[config.mk]
export PLATFORM = asap7
export DESIGN_NAME = uart_tx_buffer
export DESIGN_NICKNAME = d
export VERILOG_FILES = /design/src/rtl/uart_tx_buffer_pkg.sv /design/src/rtl/uart_tx_buffer_byte_fifo.sv /design/src/rtl/uart_tx_buffer.sv
export SDC_FILE = /design/constraint.sdc
export NUM_CORES = 1
export LEC_CHECK = 0
export BUFFER_PORTS_ARGS = -buffer_cell BUFx2_ASAP7_75t_R
export CAP_MARGIN = 10
export CORE_MARGIN = 1.2
export CORE_UTILIZATION = 50
export CORNER = BC
export CTS_BUF_LIST = BUFx8_ASAP7_75t_R
export DETAILED_ROUTE_END_ITERATION = 8
export PLACE_DENSITY = 0.72
export SETUP_SLACK_MARGIN = 5.0
export SYNTH_ARGS = -nofsm -noshare
export SYNTH_HDL_FRONTEND = slang
export SYNTH_SLANG_ARGS = --single-unit
[constraint.sdc]
# times in ps, capacitances in fF
create_clock -name clk -period 400 [get_ports clk]
set_input_delay 20 -clock clk [delete_from_list [all_inputs] [get_ports clk]]
set_output_delay 20 -clock clk [all_outputs]
set_load 5 [all_outputs]
[src/rtl/uart_tx_buffer_pkg.sv]
// Shared types and sizing helpers for the UART transmit buffer.
package uart_tx_buffer_pkg;

    typedef enum logic [1:0] {
        IDLE      = 2'd0,
        LAUNCH    = 2'd1,
        WAIT_ACK  = 2'd2,
        WAIT_DONE = 2'd3
    } tx_state_t;

    // Width of an occupancy counter that must represent 0..depth inclusive.
    function automatic int COUNT_W(input int depth);
        return $clog2(depth) + 1;
    endfunction

endpackage

[src/rtl/uart_tx_buffer_byte_fifo.sv]
// Circular byte FIFO with occupancy count, sticky overflow and synchronous flush.
module byte_fifo
    import uart_tx_buffer_pkg::*;
#(
    parameter int DEPTH = 16
) (
    input  logic                       clk,
    input  logic                       rst,
    input  logic                       push,
    input  logic [7:0]                 push_data,
    input  logic                       pop,
    input  logic                       flush,
    output logic [7:0]                 head,
    output logic                       full,
    output logic                       empty,
    output logic [COUNT_W(DEPTH)-1:0]  count,
    output logic                       overflow
);

    localparam int PTR_W = $clog2(DEPTH);
    localparam int CNT_W = COUNT_W(DEPTH);

    logic [7:0]       mem [DEPTH];
    logic [PTR_W-1:0] wr_ptr;
    logic [PTR_W-1:0] rd_ptr;
    logic             push_ok;
    logic             pop_ok;

    assign full    = (count == CNT_W'(DEPTH));
    assign empty   = (count == '0);
    assign head    = mem[rd_ptr];
    assign push_ok = push && !full && !flush;
    assign pop_ok  = pop && !empty && !flush;

    // A push into a full FIFO is dropped even when a pop frees a slot on the same edge.
    always_ff @(posedge clk) begin
        if (rst) begin
            wr_ptr   <= '0;
            rd_ptr   <= '0;
            count    <= '0;
            overflow <= 1'b0;
        end else if (flush) begin
            wr_ptr   <= '0;
            rd_ptr   <= '0;
            count    <= '0;
            overflow <= 1'b0;
        end else begin
            if (push_ok) begin
                wr_ptr <= wr_ptr + 1'b1;
            end
            if (pop_ok) begin
                rd_ptr <= rd_ptr + 1'b1;
            end
            if (push_ok && !pop_ok) begin
                count <= count + 1'b1;
            end else if (pop_ok && !push_ok) begin
                count <= count - 1'b1;
            end
            if (push && full) begin
                overflow <= 1'b1;
            end
        end
    end

    always_ff @(posedge clk) begin
        if (push_ok) begin
            mem[wr_ptr] <= push_data;
        end
    end

endmodule

[src/rtl/uart_tx_buffer.sv]
// Byte queue plus launch controller feeding a UART transmitter through its
// dataAvailable/busy handshake, with an acknowledge timeout.
module uart_tx_buffer
    import uart_tx_buffer_pkg::*;
#(
    parameter int DEPTH       = 16,
    parameter int ACK_TIMEOUT = 4
) (
    input  logic                       clk,
    input  logic                       rst,
    input  logic                       wrEnable,
    input  logic [7:0]                 wrData,
    input  logic                       flush,
    input  logic                       pause,
    output logic                       full,
    output logic                       empty,
    output logic [COUNT_W(DEPTH)-1:0]  count,
    output logic                       overflow,
    output logic                       ackError,
    output logic                       txEnable,
    output logic [7:0]                 txData,
    input  logic                       txBusy
);

    tx_state_t  state_q;
    tx_state_t  state_d;
    logic [7:0] timer_q;
    logic [7:0] timer_d;
    logic [7:0] tx_data_d;
    logic       tx_enable_d;
    logic       ack_error_d;
    logic       pop;
    logic [7:0] head;

    byte_fifo #(
        .DEPTH (DEPTH)
    ) u_fifo (
        .clk       (clk),
        .rst       (rst),
        .push      (wrEnable),
        .push_data (wrData),
        .pop       (pop),
        .flush     (flush),
        .head      (head),
        .full      (full),
        .empty     (empty),
        .count     (count),
        .overflow  (overflow)
    );

    // The ack timer counts down from ACK_TIMEOUT-1 so WAIT_ACK lasts ACK_TIMEOUT cycles.
    always_comb begin
        state_d     = state_q;
        timer_d     = timer_q;
        tx_data_d   = txData;
        tx_enable_d = 1'b0;
        ack_error_d = ackError;
        pop         = 1'b0;
        unique case (state_q)
            IDLE: begin
                if (!empty && !pause && !txBusy && !flush) begin
                    state_d     = LAUNCH;
                    pop         = 1'b1;
                    tx_data_d   = head;
                    tx_enable_d = 1'b1;
                end
            end
            LAUNCH: begin
                state_d = WAIT_ACK;
                timer_d = 8'(ACK_TIMEOUT - 1);
            end
            WAIT_ACK: begin
                if (txBusy) begin
                    state_d = WAIT_DONE;
                end else if (timer_q == '0) begin
                    state_d     = IDLE;
                    ack_error_d = 1'b1;
                end else begin
                    timer_d = timer_q - 1'b1;
                end
            end
            WAIT_DONE: begin
                if (!txBusy) begin
                    state_d = IDLE;
                end
            end
            default: begin
                state_d = IDLE;
            end
        endcase
    end

    always_ff @(posedge clk) begin
        if (rst) begin
            state_q  <= IDLE;
            timer_q  <= '0;
            txData   <= '0;
            txEnable <= 1'b0;
            ackError <= 1'b0;
        end else begin
            state_q  <= state_d;
            timer_q  <= timer_d;
            txData   <= tx_data_d;
            txEnable <= tx_enable_d;
            ackError <= ack_error_d;
        end
    end

endmodule
[asap7_excerpts/config.mk]
# Some lines of asap7/config.mk
# The design's config.mk overrides what is set with ?=.
export DONT_USE_CELLS          = *x1p*_ASAP7* *xp*_ASAP7*
export DONT_USE_CELLS          += SDF* ICG*
export MIN_ROUTING_LAYER       ?= M2
export MIN_CLK_ROUTING_LAYER   ?= M4
export MAX_ROUTING_LAYER       ?= M7
[asap7_excerpts/tech.lef]
# Some lines of asap7/lef/asap7_tech_1x_201209.lef
LAYER M1
  TYPE ROUTING ;
  DIRECTION VERTICAL ;
  PITCH 0.036 ;
  WIDTH 0.018 ;
END M1
LAYER M2
  TYPE ROUTING ;
  DIRECTION HORIZONTAL ;
  WIDTH 0.018 ;
  PITCH 0.045 0.036 ;
END M2
LAYER M3
  TYPE ROUTING ;
  DIRECTION VERTICAL ;
  PITCH 0.036 ;
  WIDTH 0.018 ;
END M3
LAYER M4
  TYPE ROUTING ;
  DIRECTION HORIZONTAL ;
  PITCH 0.048 ;
  WIDTH 0.024 ;
END M4
LAYER M5
  TYPE ROUTING ;
  DIRECTION VERTICAL ;
  PITCH 0.048 ;
  WIDTH 0.024 ;
END M5
LAYER M6
  TYPE ROUTING ;
  DIRECTION HORIZONTAL ;
  PITCH 0.064 ;
  WIDTH 0.032 ;
END M6
LAYER M7
  TYPE ROUTING ;
  DIRECTION VERTICAL ;
  PITCH 0.064 ;
  WIDTH 0.032 ;
  TYPE ROUTING ;
  DIRECTION VERTICAL ;
END M7
# Some lines of asap7/lef/asap7sc7p5t_28_R_1x_220121a.lef
SITE asap7sc7p5t
  CLASS CORE ;
  SIZE 0.054 BY 0.270 ;
END asap7sc7p5t
[asap7_excerpts/setRC.tcl]
# Some lines of asap7/setRC.tcl
# Resistance in kohm and capacitance in fF, per um of wire. Final timing uses extracted values instead.
set_layer_rc -layer M2 -resistance 4.62311E-02 -capacitance 1.84542E-01
set_layer_rc -layer M3 -resistance 3.63251E-02 -capacitance 1.53955E-01
set_layer_rc -layer M4 -resistance 2.03083E-02 -capacitance 1.89434E-01
set_layer_rc -layer M5 -resistance 1.93005E-02 -capacitance 1.71593E-01
set_layer_rc -layer M6 -resistance 1.18619E-02 -capacitance 1.76146E-01
set_layer_rc -layer M7 -resistance 1.25311E-02 -capacitance 1.47030E-01
set_wire_rc -signal -resistance 3.23151E-02 -capacitance 1.73323E-01
set_wire_rc -clock -resistance 5.13971E-02 -capacitance 1.44549E-01
[asap7_excerpts/cells.lib]
/* Excerpt of the cell library that the flow read, with its values unchanged. Cells: for some kinds
   of gate, the type with the most instances after synthesis of run 1. Some cells of the worst setup
   path after layout of run 1 are included. Some of that path's arcs have their delay table, with
   only the index points near the path's slews and loads. Of an arc's conditions, only those that
   set its delay on the path are kept. Further tables are examples, with their first few index
   points only. All files have the units and conditions of the first. Everything else is left out.
   */
/* asap7/lib/NLDM/asap7sc7p5t_AO_RVT_FF_nldm_211120.lib.gz */
library (asap7sc7p5t_AO_RVT_FF_nldm_211120) {
  delay_model : table_lookup;
  capacitive_load_unit (1,ff);
  leakage_power_unit : "1pW";
  time_unit : "1ps";
  voltage_unit : "1V";
  nom_temperature : 0;
  nom_voltage : 0.77;
  operating_conditions (PVT_0P77V_0C) {
    process : 1;
    temperature : 0;
    voltage : 0.77;
  }
  lu_table_template (delay_template_7x7_x1) {
    variable_1 : input_net_transition;
    variable_2 : total_output_net_capacitance;
  }
  cell (AO21x1_ASAP7_75t_R) {
    area : 0.08748;
    leakage_power () {
      value : 82.0151;
    }
    pin (Y) {
      direction : output;
      function : "(A1 * A2) + (B)";
      timing () {
        related_pin : "B";
        timing_sense : positive_unate;
        timing_type : combinational;
        when : "(!A1 * A2)";
        cell_rise (delay_template_7x7_x1) {
          index_1 ("10, 20");
          index_2 ("0.72, 1.44");
          values ( \
            "11.8318, 13.9384", \
            "13.9533, 16.1035" \
          );
        }
      }
    }
    pin (A1) {
      direction : input;
      capacitance : 0.620008;
    }
    pin (A2) {
      direction : input;
      capacitance : 0.634173;
    }
    pin (B) {
      direction : input;
      capacitance : 0.634463;
    }
  }
}
/* asap7/lib/NLDM/asap7sc7p5t_SIMPLE_RVT_FF_nldm_211120.lib.gz */
library (asap7sc7p5t_SIMPLE_RVT_FF_nldm_250407) {
  lu_table_template (delay_template_7x7) {
    variable_1 : input_net_transition;
    variable_2 : total_output_net_capacitance;
  }
  cell (AND4x1_ASAP7_75t_R) {
    area : 0.10206;
    pin (Y) {
      direction : output;
      function : "(A * B * C * D)";
      timing () {
        related_pin : "C";
        timing_sense : positive_unate;
        timing_type : combinational;
        cell_rise (delay_template_7x7) {
          index_1 ("10, 20");
          index_2 ("0.72, 1.44, 2.88");
          values ( \
            "21.9798, 24.868, 29.7015", \
            "23.4164, 26.2972, 31.1271" \
          );
        }
      }
    }
    pin (A) {
      direction : input;
      capacitance : 0.65759;
    }
    pin (B) {
      direction : input;
      capacitance : 0.613859;
    }
    pin (C) {
      direction : input;
      capacitance : 0.612111;
    }
    pin (D) {
      direction : input;
      capacitance : 0.630056;
    }
  }
  cell (AND4x2_ASAP7_75t_R) {
    area : 0.11664;
    pin (Y) {
      direction : output;
      function : "(A * B * C * D)";
      timing () {
        related_pin : "B";
        timing_sense : positive_unate;
        timing_type : combinational;
        cell_rise (delay_template_7x7) {
          index_1 ("40, 80, 160");
          index_2 ("2.88, 5.76");
          values ( \
            "35.1173, 40.4947", \
            "40.7826, 46.2263", \
            "49.3269, 54.8835" \
          );
        }
      }
    }
    pin (A) {
      direction : input;
      capacitance : 0.656848;
    }
    pin (B) {
      direction : input;
      capacitance : 0.613642;
    }
    pin (C) {
      direction : input;
      capacitance : 0.611367;
    }
    pin (D) {
      direction : input;
      capacitance : 0.629098;
    }
  }
  cell (FAx1_ASAP7_75t_R) {
    area : 0.20412;
    pin (CON) {
      direction : output;
      function : "(!A * !B) + (!A * !CI) + (!B * !CI)";
      timing () {
        related_pin : "CI";
        timing_sense : negative_unate;
        timing_type : combinational;
        when : "(A * !B)";
        cell_fall (delay_template_7x7) {
          index_1 ("20, 40");
          index_2 ("1.44, 2.88");
          values ( \
            "18.5059, 24.4997", \
            "23.4233, 30.4684" \
          );
        }
      }
    }
    pin (SN) {
      direction : output;
      function : "(A * B * !CI) + (A * !B * CI) + (!A * B * CI) + (!A * !B * !CI)";
    }
    pin (A) {
      direction : input;
      capacitance : 2.04328;
    }
    pin (B) {
      direction : input;
      capacitance : 2.24198;
    }
    pin (CI) {
      direction : input;
      capacitance : 1.65129;
    }
  }
  cell (NAND2x1_ASAP7_75t_R) {
    area : 0.08748;
    cell_leakage_power : 73.0228;
    leakage_power () {
      value : 73.0228;
    }
    pin (Y) {
      direction : output;
      function : "(!A) + (!B)";
      timing () {
        related_pin : "A";
        timing_sense : negative_unate;
        timing_type : combinational;
        cell_rise (delay_template_7x7) {
          index_1 ("20, 40, 80");
          index_2 ("0.72, 1.44, 2.88");
          values ( \
            "12.2943, 14.6909, 18.764", \
            "16.4925, 19.5726, 24.8797", \
            "22.6271, 26.6672, 33.6571" \
          );
        }
      }
    }
    pin (A) {
      direction : input;
      capacitance : 1.07898;
    }
    pin (B) {
      direction : input;
      capacitance : 1.08055;
    }
  }
  cell (NOR2x1_ASAP7_75t_R) {
    area : 0.08748;
    cell_leakage_power : 45.8729;
    leakage_power () {
      value : 45.8729;
    }
    pin (Y) {
      direction : output;
      function : "(!A * !B)";
    }
    pin (A) {
      direction : input;
      capacitance : 1.08944;
    }
    pin (B) {
      direction : input;
      capacitance : 1.10419;
    }
  }
  cell (OR3x1_ASAP7_75t_R) {
    area : 0.08748;
    pin (Y) {
      direction : output;
      function : "(A) + (B) + (C)";
      timing () {
        related_pin : "A";
        timing_sense : positive_unate;
        timing_type : combinational;
        cell_rise (delay_template_7x7) {
          index_1 ("40, 80, 160");
          index_2 ("1.44, 2.88, 5.76");
          values ( \
            "17.8332, 21.7898, 29.4486", \
            "20.6763, 24.6344, 32.2774", \
            "23.5864, 27.6587, 35.3261" \
          );
        }
      }
    }
    pin (A) {
      direction : input;
      capacitance : 0.653695;
    }
    pin (B) {
      direction : input;
      capacitance : 0.613187;
    }
    pin (C) {
      direction : input;
      capacitance : 0.646268;
    }
  }
}
/* asap7/lib/NLDM/asap7sc7p5t_SEQ_RVT_FF_nldm_220123.lib */
library (asap7sc7p5t_SEQ_RVT_FF_nldm_220123) {
  lu_table_template (delay_template_7x7) {
    variable_1 : input_net_transition;
    variable_2 : total_output_net_capacitance;
  }
  power_lut_template (passive_power_template_7x1) {
    variable_1 : input_transition_time;
  }
  cell (DFFHQNx1_ASAP7_75t_R) {
    area : 0.2916;
    leakage_power () {
      value : 150.698;
    }
    pin (QN) {
      direction : output;
      function : "IQN";
      timing () {
        related_pin : "CLK";
        timing_sense : non_unate;
        timing_type : rising_edge;
        cell_rise (delay_template_7x7) {
          index_1 ("5, 10, 20");
          index_2 ("2.88, 5.76");
          values ( \
            "42.5329, 51.6495", \
            "44.0722, 53.2093", \
            "46.6707, 55.7888" \
          );
        }
      }
    }
    pin (CLK) {
      direction : input;
      capacitance : 0.52201;
      internal_power () {
        when : "(!D * !QN)";
        fall_power (passive_power_template_7x1) {
          index_1 ("5, 10");
          values ( \
            "0.729938, 0.724046" \
          );
        }
      }
    }
    pin (D) {
      direction : input;
      capacitance : 0.62135;
    }
    ff (IQN,IQNN) {
      clocked_on : "CLK";
      next_state : "!D";
    }
  }
}
; After elaboration in Yosys (flattened, before gate mapping)
; Memory sizes are Yosys's and may differ from the RTL's. A register that Yosys moved wholly into a read port is not among the register bits.
; Cells that the tools add are included.
[classes]
addsub = 5
n_eq_ne = 9
mux = 14
bitwise_logic = 1
n_reduce_logical = 27
[ops]
columns = cell, count
row1 = 8-bit two-way mux, 2
row2 = 8-bit one-hot mux with 2 select lines, 1
row3 = 1-bit logical AND, 10
row4 = 5-bit two-way mux, 2
row5 = 3-bit AND reduction, 3
row6 = "4-bit by 1-bit adder with 4-bit output, second input constant", 2
row7 = 8-bit zero test, 1
row8 = 2-bit two-way mux, 4
row9 = "2-bit != test, second input constant", 4
row10 = 2-bit one-hot mux with 4 select lines, 1
row11 = "8-bit by 1-bit subtractor with 8-bit output, second input constant", 1
row12 = 1-bit zero test, 7
row13 = "5-bit by 1-bit adder with 5-bit output, second input constant", 1
row14 = "5-bit == test, second input constant", 1
row15 = 5-bit zero test, 1
row16 = "5-bit by 1-bit subtractor with 5-bit output, second input constant", 1
row17 = "2-bit == test, second input constant", 2
row18 = 1-bit two-way mux, 4
row19 = 2-bit nonzero test, 2
row20 = "3-bit != test, second input constant", 1
row21 = "2-bit by 1-bit == test with 1-bit output, second input constant", 1
row22 = 2-bit zero test, 1
row23 = 2-bit AND reduction, 1
row24 = 2-bit OR reduction, 1
row25 = 1-bit inverter, 1
[word_totals]
reg_bits = 26
ram_bits = 128
word_cells = 65
n_memories = 1
[memory_table]
columns = name, words, width, rd, rd_clocked_by_memory_dff, write_ports, line_no
row1 = u_fifo.mem, 16, 8, 1, 1, 1, uart_tx_buffer_byte_fifo.sv:23  ; logic [7:0] mem [DEPTH];

; Logic depth before layout (Yosys ltp)
; Gate-level depths: netlist of run 1.
[depth]
ltp_word = 12
mapped_depth = 12
depth_no_buf = 9

; Modules after synthesis
; From an unflattened synthesis of run 1, not the netlist that was laid out.
[unflattened]
cells_unflattened = 924
area_unflattened_um2 = 115.998
[by_module_without_submodules]
columns = module, n_inst, cells_per_inst, area_each_um2
row1 = byte_fifo, 1, 812, 101.827
row2 = uart_tx_buffer, 1, 112, 14.172

; Least setup slack after synthesis of run 1
; Ideal clock, no wire load.
[synth_path]
kind = flip-flop to flip-flop
start = register u_fifo.count[2]
end = register u_fifo.count[3]
setup_time_ps = 15.1
arrival_time_ps = 277.3
t_required_ps = 384.9
path_slack_ps = 107.6
path_stages_with_launch = 11
period_less_slack_ps = 292.4
cell_sequence = DFFHQNx1 > AND5x1 > OR4x1 > BUFx6f > BUFx3 > NAND2x1 > FAx1 > FAx1 > OR3x1 > AND4x1 > AO21x1
[synth_between]
elab_chain_len = 12
[synth_rtl]
columns = element, line_no
row1 = start: declaration, uart_tx_buffer_byte_fifo.sv:16  ; output logic [COUNT_W(DEPTH)-1:0] count,
row2 = start signal: assignment, uart_tx_buffer_byte_fifo.sv:55  ; count <= count + 1'b1;
row3 = start signal: assignment, uart_tx_buffer_byte_fifo.sv:57  ; count <= count - 1'b1;
row4 = 5-bit zero test *, uart_tx_buffer_byte_fifo.sv:30  ; assign empty = (count == '0);
row5 = net empty, uart_tx_buffer.sv:16  ; output logic empty,
row6 = 1-bit zero test *, "uart_tx_buffer_byte_fifo.sv:33, uart_tx_buffer.sv:61"
row7 = 1-bit logical AND (3 in series), uart_tx_buffer.sv:61  ; if (!empty && !pause && !txBusy && !flush) begin
row8 = 1-bit two-way mux, uart_tx_buffer.sv:61
row9 = 1-bit two-way mux, -
row10 = 1-bit logical AND * (2 in series), uart_tx_buffer_byte_fifo.sv:33  ; assign pop_ok = pop && !empty && !flush;
row11 = 1-bit zero test, uart_tx_buffer_byte_fifo.sv:54  ; if (push_ok && !pop_ok) begin
row12 = 1-bit logical AND, uart_tx_buffer_byte_fifo.sv:54
row13 = 5-bit two-way mux or 2-bit nonzero test (tied branches), -
; Mark *: on every way through the listed nets, which the timed path passes. The rest lies on a longest branch. The select of a mux whose other input is x is not followed.
; A chain may end at the register's enable or synchronous reset.

; Final worst setup path of run 1
[layout_path]
start = register u_fifo.count[2]
end = register u_fifo.count[3]
[layout_between]
elab_chain_len = 12
[layout_rtl]
columns = element, line_no
row1 = 5-bit zero test, uart_tx_buffer_byte_fifo.sv:30
row2 = 1-bit zero test, "uart_tx_buffer_byte_fifo.sv:33, uart_tx_buffer.sv:61"
row3 = 1-bit logical AND (3 in series), uart_tx_buffer.sv:61
row4 = 1-bit two-way mux, uart_tx_buffer.sv:61
row5 = 1-bit two-way mux, -
row6 = 1-bit logical AND (2 in series), uart_tx_buffer_byte_fifo.sv:33
row7 = 1-bit zero test, uart_tx_buffer_byte_fifo.sv:54
row8 = 1-bit logical AND, uart_tx_buffer_byte_fifo.sv:54
row9 = 5-bit two-way mux or 2-bit nonzero test (tied branches), -
; Several ways; a longest one is shown, not always the timed one. The select of a mux whose other input is x is not followed.

; Use of the excerpt's cells after synthesis of run 1
[synth_cell_usage]
columns = cell, count, area_um2
row1 = DFFHQNx1, 162, 47.239
row2 = AO21x1, 149, 13.035
row3 = NOR2x1, 118, 10.323
row4 = NAND2x1, 69, 6.036
row5 = OR3x1, 21, 1.837
row6 = AND4x1, 12, 1.225
row7 = FAx1, 2, 0.408
row8 = AND4x2, 1, 0.117
row9 = other types (26), 333, 31.216
row10 = all cells, 867, 111.435

; Cell delays on the worst setup path of the routed design of run 1
; Loads are pin plus wire capacitance. Wire resistance can move a delay away from a plain table lookup.
[layout_launch]
kind = flip-flop to flip-flop
launch_clk_at_ps = 48.2
[layout_path_arcs]
columns = cell, pins, edge_in_out, wire_delay_in_ps, input_slew_ps, load_cap_fF, arc_delay_ps, out_arrival_ps
row1 = DFFHQNx1, CLK->QN, rise->rise, 0.0, 14.1, 5.51, 53.4, 101.5
row2 = AND4x2, B->Y, rise->rise, 0.3, 41.6, 4.83, 38.7, 140.4
row3 = AOI211x1, A2->Y, rise->fall, 0.7, 24.0, 5.88, 37.9, 179.1
row4 = NAND2x1, A->Y, fall->rise, 0.7, 63.7, 2.52, 28.4, 208.2
row5 = FAx1, CI->CON, rise->fall, 0.2, 32.0, 2.58, 26.6, 235.1
row6 = FAx1, CI->CON, fall->rise, 0.2, 36.6, 2.20, 31.0, 266.2
row7 = OR3x1, A->Y, rise->rise, 0.1, 44.0, 1.98, 19.5, 285.8
row8 = AND4x1, C->Y, rise->rise, 0.1, 15.2, 0.73, 22.7, 308.7
row9 = AO21x1, B->Y, rise->rise, 0.1, 11.4, 0.68, 12.0, 320.7
[layout_capture]
arrival_time_ps = 320.8
t_required_ps = 442.1
path_slack_ps = 121.4

==> flow_summary.json, run 1 <==
{
  "port_buffers": 31,
  "drcViolationCount": 0,
  "grt_busiest_layer": "M2",
  "reg2reg_slack_ps": 121,
  "setup_violations": 0,
  "clk_latency_ps": 49,
  "synth_compound_area_share_pct": 24.40,
  "power_density_mw_per_mm2": 11070,
  "dieWidth_um": 17.33,
  "fin_cells": 976,
  "worst_pin_slew_ps": 181.5,
  "min_to": "timer_q[3]",
  "critPathArrivalTime_ps": 321,
  "cp_cell_sequence": "AND4x2 > AOI211x1 > NAND2x1 > FAx1 > FAx1 > OR3x1 > AND4x1 > AO21x1",
  "rsz0062_at_grt": "no",
  "path_class": "reg2reg",
  "dp_cells": 940,
  "use_m3_pct": 15.22,
  "hold_class": "in2reg",
  "slowest_delay_ps": 53,
  "hold_violations": 0,
  "setup_tns_ps": 0,
  "clkPwrFrac_pct": 38.3,
  "dieArea_um2": 300.3,
  "ant_nets": 0,
  "fmax_mhz": 3589,
  "worst_path_most_repeated_cell": "FAx1",
  "period_share_pct": 69.66,
  "clock_skew_ps": 4.558,
  "synth_nets": 883,
  "grt_overflow": 0,
  "avgSynthCellArea_um2": 0.1285,
  "clockBufferDepth": 2,
  "maxCapViolCount": 0,
  "area_growth_pct": 4.762,
  "root_buffer": "BUFx8",
  "synthArstFlopShare_pct": 0,
  "cts_buffers": 17,
  "ios": 32,
  "wl_mm": 2.034,
  "relSlewSlack_pct": 43.28,
  "postCtsHoldBufs": 5,
  "p_int_mw": 0.9722,
  "r2r_start": "u_fifo.count[2]",
  "grt_pass1_vias": 6104,
  "ys_warn_count": 1,
  "ir_worst_vdd_mv": 3.586,
  "nets": 872,
  "row_count": 54,
  "synthAdderAreaFrac_pct": 0.3663,
  "maxSlewViolCount": 0,
  "cts_setup_buffers": 0,
  "core_um2": 216.5,
  "tritoncts": "built",
  "ctsResizeCount": 0,
  "start_kind": "flop",
  "leakage_nw": 74.51,
  "period_minus_slack_ps": 278.6,
  "swShare_pct": 24.77,
  "cp_max_fo": 6,
  "min_from": "rst",
  "synth_xor_area_share_pct": 0.7327,
  "dieHeight_um": 17.33,
  "ys_seq_area_share_pct": 42.39,
  "start_util_pct": 51.47,
  "synth_comb_area_leader": "compound AO/OA/AOI/OAI gates",
  "grt_util_m4_pct": 1.939,
  "use_m2_pct": 21.40,
  "clk_pin_slew_ps": 14,
  "grt_start_max_net_pins": 100,
  "ys_ff_latch": 162,
  "netlist_area_um2": 111.4,
  "pwr-share-seq_pct": 52.1,
  "wire_per_inst_um": 2.084,
  "htreeDepth": 4,
  "synth.distinct_cells": 34,
  "yosys.area_share.simple_pct": 24.31,
  "cp_slowest_cell": "DFFHQNx1",
  "status": "finished, final reports clean",
  "drt-initial-drc-count": 169,
  "r2r-end": "u_fifo.count[3]",
  "r2r_cells": 8,
  "viasPerCell": 7.332,
  "hpwl_mm": 1.305,
  "grt_pass1_wl_mm": 3.217,
  "vias": 7156,
  "place_congestion": 0.5411,
  "dominantRegCellSynth": "DFFHQNx1",
  "layout-drive-gt1-share_pct": 23.04,
  "setup.worst_path.end_class": "flop",
  "cp_data_required_time_ps": 442,
  "combPwrFrac_pct": 9.6,
  "antennaDiodeCount": 0,
  "hold_path_depth": 3,
  "syn-instance-count": 867,
  "power.switching_mw": 0.3202,
  "clkSinkCount": 162,
  "track_usage_pct": 8.268,
  "firstDrtPassIters": 4
}
-- cells in the mapped netlist (3+ instances only) --
cell type  count  area share, %
INVx1         69            2.7
BUFx3         27            2.1
AOI221x1      16            2.9
DFFHQNx1     162             42
AO21x1       149             12
AND2x2        46            3.6
NOR2x1       118            9.3
AND4x1        12            1.1
OR3x1         21            1.6
AND2x4         4           0.52
NAND2x1       69            5.4
XNOR2x2        3           0.43
AND3x1        16            1.3
OA21x2        25            2.3
OR4x1          6           0.55
AO22x1         9            1.1
BUFx2         39            2.6
OA211x2       44            4.6
OR2x2          3           0.24
AOI21x1        6           0.63
AOI211x1       4           0.63
-- power by group through the flow --
stage / sequential, mW / combinational [mW] / clock [mW]
2_1_floorplan: 0.692 / 0.111 / 0
3_3_place_gp: 0.695 / 0.123 / 0
3_5_place_dp: 0.694 / 0.123 / 0
4_1_cts: 0.674 / 0.125 / 0.497
5_1_grt: 0.675 / 0.131 / 0.516
6_report: 0.673 / 0.124 / 0.495
-- worst max-delay path: cells and delay by family, from the launching register on --
kind,cells,cell delay [ps]
and+or+nand+nor,4,109
DFF,1,53
adders and majority gates,2,58
AOI/OAI and AO/OA,2,50
-- worst max path at each step --
stage / from / endpoint / slack, ps / cells past startpoint
final: u_fifo.count[2] / u_fifo.count[3] / 121 / 8
after detailed placement: u_fifo.count[2] / u_fifo.count[3] / 117 / 8
after global placement: u_fifo.count[2] / u_fifo.count[3] / 123 / 8
after CTS: u_fifo.count[2] / u_fifo.count[3] / 123 / 8
after floorplan: u_fifo.count[2] / u_fifo.count[3] / 108 / 10
after global routing: u_fifo.count[2] / u_fifo.count[3] / 109 / 8
-- cell families after synthesis --
| logic type | count (synthesis) |
|---|---|
| flops | 162 |
| simple gates | 301 |
| fa+ha+maj | 2 |
| buf+inv | 139 |
| xor+xnor | 5 |
| compound gates | 258 |
-- placed cells by master, fill, tap and decap left out, types with 2 or more instances in the layout --
cell      synthesis  final
NAND3x1           2      2
NOR2x1          118    118
AO22x1            9      9
AO21x1          149    149
XNOR2x2           3      3
FAx1              2      2
AOI21x1           6      6
BUFx3            27      2
AOI211x1          4      4
AND2x2           46     46
AND4x1           12     12
BUFx2            39     36
OR3x1            21     21
INVx1            69     69
AND2x4            4      4
OA211x2          44     44
OR2x2             3      3
DFFHQNx1        162    161
AND3x1           16     16
AND5x1            2      2
OA21x2           25     25
INVx4             0      3
OR4x1             6      6
BUFx8             0     21
INVx3             0      4
AOI221x1         16     16
OAI21x1           2      2
INVx6             0      2
AO221x1           2      2
NAND2x1          69     69
-- metal layers --
| layer | up-vias | share of wire, % | routed length [um] |
|---|---|---|---|
| M2 | 3899 | 44 | 902 |
| M4 | 37 | 8.3 | 169 |
| M7 | - | 0 | 0 |
| M1 | 2882 | - | - |
| M6 | 0 | 0 | 0 |
| M3 | 338 | 45 | 925 |
| M5 | 0 | 1.8 | 37 |
-- flip-flops by register name, indices dropped and copies added (netlist names) --
signal	cells
u_fifo.mem	128
timer_q	8
txData	8
u_fifo.count	5
u_fifo.rd_ptr	4
u_fifo.wr_ptr	4
state_q	2
ackError	1
txEnable	1
u_fifo.overflow	1
-- metrics by stage --
step	utilization (%)	hold slack, ps	cell area (um^2)	power [mW]	worst slack, ps
2_1_floorplan	-	23.58	111.4	0.8032	107.6
3_3_place_gp	51.53	43.11	111.6	0.8172	122.7
3_5_place_dp	51.53	43.40	111.6	0.8177	117.1
4_1_cts	53.92	1.827	116.7	1.296	122.7
5_1_grt	53.92	1.488	116.7	1.321	109.4
6_report	53.92	3.957	116.7	1.292	121.4
-- layout make-up --
| class | count | area [um^2] |
|---|---|---|
| repair buffers | 39 | 2.945 |
| multi-input cells | 566 | 55.51 |
| well taps | 108 | 3.149 |
| inverters | 70 | 3.076 |
| clock buffers | 21 | 3.674 |
| clock inverters | 10 | 1.137 |
| fillers | 1110 | 99.77 |
| flip-flops and latches | 162 | 47.25 |
(Power assumes the default switching activity.)
==> inputs of run 2 (changes only) <==
clock period = 280 ps   (was 400 ps; I/O delays follow)
==> flow_summary.json, run 2 (synthesis results as in run 1) <==
{
  "clock_skew_ps": 6.389,
  "clk_latency_ps": 52,
  "dieHeight_um": 17.33,
  "root_buffer": "BUFx8",
  "maxSlewViolCount": 0,
  "port_buffers": 31,
  "worst_pin_slew_ps": 114.2,
  "ctsResizeCount": 0,
  "leakage_nw": 76.47,
  "antennaDiodeCount": 0,
  "largest_register_ffs": 128,
  "ant_nets": 0,
  "dieWidth_um": 17.33,
  "path_class": "reg2reg",
  "cp_data_required_time_ps": 323,
  "biggestRegsByFlops": "u_fifo.mem (128), timer_q (8), txData (8)",
  "firstDrtPassIters": 4,
  "ios": 32,
  "clockBufferDepth": 2,
  "row_count": 54,
  "wl_mm": 2.085,
  "core_um2": 216.5,
  "ir_worst_vdd_mv": 6.458,
  "wire_per_inst_um": 2.083,
  "start_util_pct": 51.47,
  "status": "finished, final reports clean",
  "area_growth_pct": 7.000,
  "fillCellCount": 1140,
  "grt_pass1_vias": 6495,
  "setup_violations": 0,
  "tritoncts": "built",
  "clkSinkCount": 162,
  "regArea_um2": 47.27,
  "top_register": "u_fifo.mem",
  "cts_buffers": 17,
  "cp_max_fo": 5,
  "grt_overflow": 0,
  "relSlewSlack_pct": 64.30,
  "track_usage_pct": 8.469,
  "power_density_mw_per_mm2": 15540,
  "maxCapViolCount": 0,
  "rsz0062_at_grt": "no",
  "multi_input_area_um2": 55.74,
  "setup.worst_path.end_class": "flop",
  "place_congestion": 0.5658,
  "layout_common_cells": "DFFHQNx1 (160), AO21x1 (149), NOR2x1 (118), INVx1 (70), NAND2x1 (68)",
  "clk_pin_slew_ps": 16,
  "drcViolationCount": 0,
  "setup_tns_ps": 0,
  "viasPerCell": 7.272,
  "grt_pass1_wl_mm": 3.278,
  "nets": 896,
  "htreeDepth": 4,
  "vias": 7279,
  "total_power_mw": 1.852,
  "start_kind": "flop",
  "layout-drive-gt1-share_pct": 25.42,
  "fmax_mhz": 3919,
  "grt_start_max_net_pins": 40,
  "period_share_pct": 91.14,
  "final_common_cell": "DFFHQNx1",
  "dieArea_um2": 300.3,
  "period_minus_slack_ps": 255.2,
  "drt-initial-drc-count": 153,
  "hold_violations": 0,
  "critPathArrivalTime_ps": 298,
  "hpwl_mm": 1.346,
  "hold_class": "in2reg"
}
==> run 2: critical path, cell delays in order (launching register included) <==
cell and delay [ps]:
DFFHQNx2 53, AND4x2 37, AOI211x1 26, NAND2x2 19
FAx1 24, FAx1 33, OR3x1 21, AND4x1 23
AO21x1 12
==> run 2: stage by stage <==
stage / instance area, um^2 / std cells / utilization [%] / hold WS [ps] / setup WS, ps
after global routing: 119.2 / 1001 / 55.07 / -1.179 / 15.51
after detailed placement: 112.9 / 953 / 52.14 / 35.79 / 20.67
after floorplan: 111.9 / 867 / - / 17.58 / 2.927
final: 119.2 / 1001 / 55.07 / 0.4320 / 24.82
after CTS: 119.0 / 998 / 54.97 / 1.119 / 25.40
after global placement: 112.9 / 953 / 52.14 / 35.62 / 23.02
==> run 2: power breakdown <==
part           internal (mW)  switching, mW
Sequential             0.931         0.0299
Combinational          0.100         0.0876
Clock                  0.338          0.365
==> run 2: what timing repair did <==
action,in CTS,in global routing
setup buffers,0,0
hold buffers,13,3
endpoints found under the hold margin,22,12
==> run 2: final timing paths <==
kind                         start          endpoint  slack, ps  cells past startpoint
setup / recovery   u_fifo.count[2]   u_fifo.count[3]         25                      8
hold / removal           wrData[1]  u_fifo.mem[6][1]        0.4                      2
setup reg to reg   u_fifo.count[2]   u_fifo.count[3]         25                      8
hold reg to reg   u_fifo.mem[5][7]  u_fifo.mem[5][7]         46                      2
==> run 2: per-layer routing <==
metal	wire, um	part of all wire (%)	up-vias	GRT usage [%]
M7	0	0	-	0
M6	0	0	0	0
M5	35	1.7	0	1.634
M4	154	7.4	34	2.289
M3	1000	48	352	16.57
M2	895	43	3962	20.82
M1	-	-	2931	-
==> run 2: final cells by class <==
cell class,instances,share of cell area (%)
Inverter,70,2.580
Tap cell,108,2.641
Multi-Input combinational cell,566,46.75
Clock buffer,19,2.788
Sequential cell,162,39.64
Timing Repair Buffer,63,4.047
Clock inverter,13,1.553
==> inputs of run 3 (changes only) <==
MAX_ROUTING_LAYER = M5   (was default)
==> flow_summary.json, run 3 (synthesis results as in run 1) <==
{
  "holdWs_ps": 0.8738,
  "start_kind": "flop",
  "min_to": "u_fifo.mem[7][5]",
  "period_share_pct": 91.66,
  "period_minus_slack_ps": 256.6,
  "cp.buffers_inverters": 0,
  "ant_nets": 0,
  "clkSinkCount": 162,
  "crit_family": "simple AND/OR/NAND/NOR gates",
  "biggestRegsByFlops": "u_fifo.mem (128), timer_q (8), txData (8)",
  "area_growth_pct": 5.574,
  "cp_data_required_time_ps": 322,
  "setup.worst_path.end_class": "flop",
  "drt-initial-drc-count": 131,
  "clk_pin_slew_ps": 14,
  "row_count": 54,
  "grt_pass1_wl_mm": 3.207,
  "hpwl_mm": 1.327,
  "cp_max_fo": 5,
  "slowest_delay_ps": 52,
  "maxCapViolCount": 0,
  "fillCellCount": 1138,
  "layout_common_cells": "DFFHQNx1 (160), AO21x1 (149), NOR2x1 (118), INVx1 (72), NAND2x1 (68)",
  "setup_violations": 0,
  "wl_mm": 2.037,
  "r2r_start": "u_fifo.count[2]",
  "drcViolationCount": 0,
  "r2r-end": "u_fifo.count[3]",
  "nets": 890,
  "leakage_nw": 75.59,
  "combPwrFrac_pct": 10.4,
  "wire_per_inst_um": 2.051,
  "r2r_cells": 8,
  "place_congestion": 0.6258,
  "postCtsHoldBufs": 10,
  "worst_pin_slew_ps": 131.5,
  "grt_busiest_layer": "M2",
  "status": "finished, final reports clean",
  "p_int_mw": 1.341,
  "power.switching_mw": 0.4415,
  "rsz0062_at_grt": "no",
  "critPathArrivalTime_ps": 299,
  "dieWidth_um": 17.33,
  "port_buffers": 31,
  "ctsResizeCount": 0,
  "start_util_pct": 51.47,
  "ios": 32,
  "cts_setup_buffers": 0,
  "viasPerCell": 7.223,
  "clock_skew_ps": 3.686,
  "use_m2_pct": 20.14,
  "ir_worst_vdd_mv": 4.897,
  "track_usage_pct": 10.81,
  "fmax_mhz": 3897,
  "top_register": "u_fifo.mem",
  "largest_register_ffs": 128,
  "final_common_cell": "DFFHQNx1",
  "hold_path_depth": 2,
  "pwr-share-seq_pct": 54.0,
  "dieArea_um2": 300.3,
  "hold_class": "in2reg",
  "grt_overflow": 0,
  "antennaDiodeCount": 0,
  "dieHeight_um": 17.33,
  "swShare_pct": 24.77,
  "layout-drive-gt1-share_pct": 24.52,
  "vias": 7172,
  "reg2reg_slack_ps": 23,
  "grt_pass1_vias": 6335,
  "clk_latency_ps": 49,
  "relSlewSlack_pct": 58.89,
  "power_density_mw_per_mm2": 15150,
  "cp_cell_sequence": "AND4x2 > AOI211x1 > NAND2x2 > FAx1 > FAx1 > OR3x1 > AND4x1 > AO21x1",
  "root_buffer": "BUFx8",
  "grt_util_m4_pct": 2.224,
  "htreeDepth": 4,
  "path_class": "reg2reg",
  "hold_violations": 0,
  "setup_tns_ps": 0,
  "worst_path_most_repeated_cell": "FAx1",
  "clockBufferDepth": 2,
  "cp_slowest_cell": "DFFHQNx2",
  "maxSlewViolCount": 0,
  "core_um2": 216.5,
  "grt_start_max_net_pins": 61,
  "firstDrtPassIters": 3,
  "use_m3_pct": 16.53,
  "cts_buffers": 17,
  "min_from": "wrData[5]",
  "tritoncts": "built",
  "clkPwrFrac_pct": 35.6
}
-- run 3: worst reg2reg max path, stage by stage, from the launching register on --
cell      delay [ps]
DFFHQNx2          52
AND4x2            37
AOI211x1          26
NAND2x2           19
FAx1              25
FAx1              34
OR3x1             22
AND4x1            23
AO21x1            12
-- run 3: through the flow --
stage | cells | cell area [um^2] | total power, mW | util (%) | setup slack, ps
global placement | 950 | 112.7 | 1.172 | 52.05 | 23.42
finish | 993 | 117.6 | 1.782 | 54.34 | 23.36
detailed placement | 950 | 112.7 | 1.173 | 52.05 | 19.14
global route | 993 | 117.6 | 1.824 | 54.34 | 14.92
CTS | 990 | 117.4 | 1.788 | 54.24 | 24.03
floorplan | 867 | 111.9 | 1.149 | - | 2.927
-- run 3: power groups by stage --
stage	clock network, mW	registers, mW	logic, mW
floorplan	0	0.989	0.160
global placement	0	0.992	0.180
global route	0.666	0.964	0.194
CTS	0.640	0.963	0.185
detailed placement	0	0.992	0.181
finish	0.634	0.963	0.185
-- run 3: final cells by class --
class | instances | area, um^2 | share of cell area (%)
clock buffer | 18 | 3.149 | 2.677
clock inverter | 12 | 0.8602 | 0.7312
inverter | 70 | 3.076 | 2.615
multi-input combinational | 566 | 55.74 | 47.38
sequential | 162 | 47.27 | 40.18
tap | 108 | 3.149 | 2.677
timing repair buffer | 57 | 4.403 | 3.743
-- run 3: worst max-delay path by stage --
stage                            to             from  depth (start not counted)
floorplan           u_fifo.count[3]  u_fifo.count[2]                         10
global placement    u_fifo.count[3]  u_fifo.count[2]                          8
detailed placement  u_fifo.count[3]  u_fifo.count[2]                          8
CTS                 u_fifo.count[3]  u_fifo.count[2]                          8
global route        u_fifo.count[3]  u_fifo.count[1]                          8
finish              u_fifo.count[3]  u_fifo.count[2]                          8
-- run 3: metal layers --
layer	vias to the layer above	wire length, um
M3	317	973
M5	0	32
M2	3908	882
M7	-	0
M1	2916	-
M6	0	0
M4	31	148
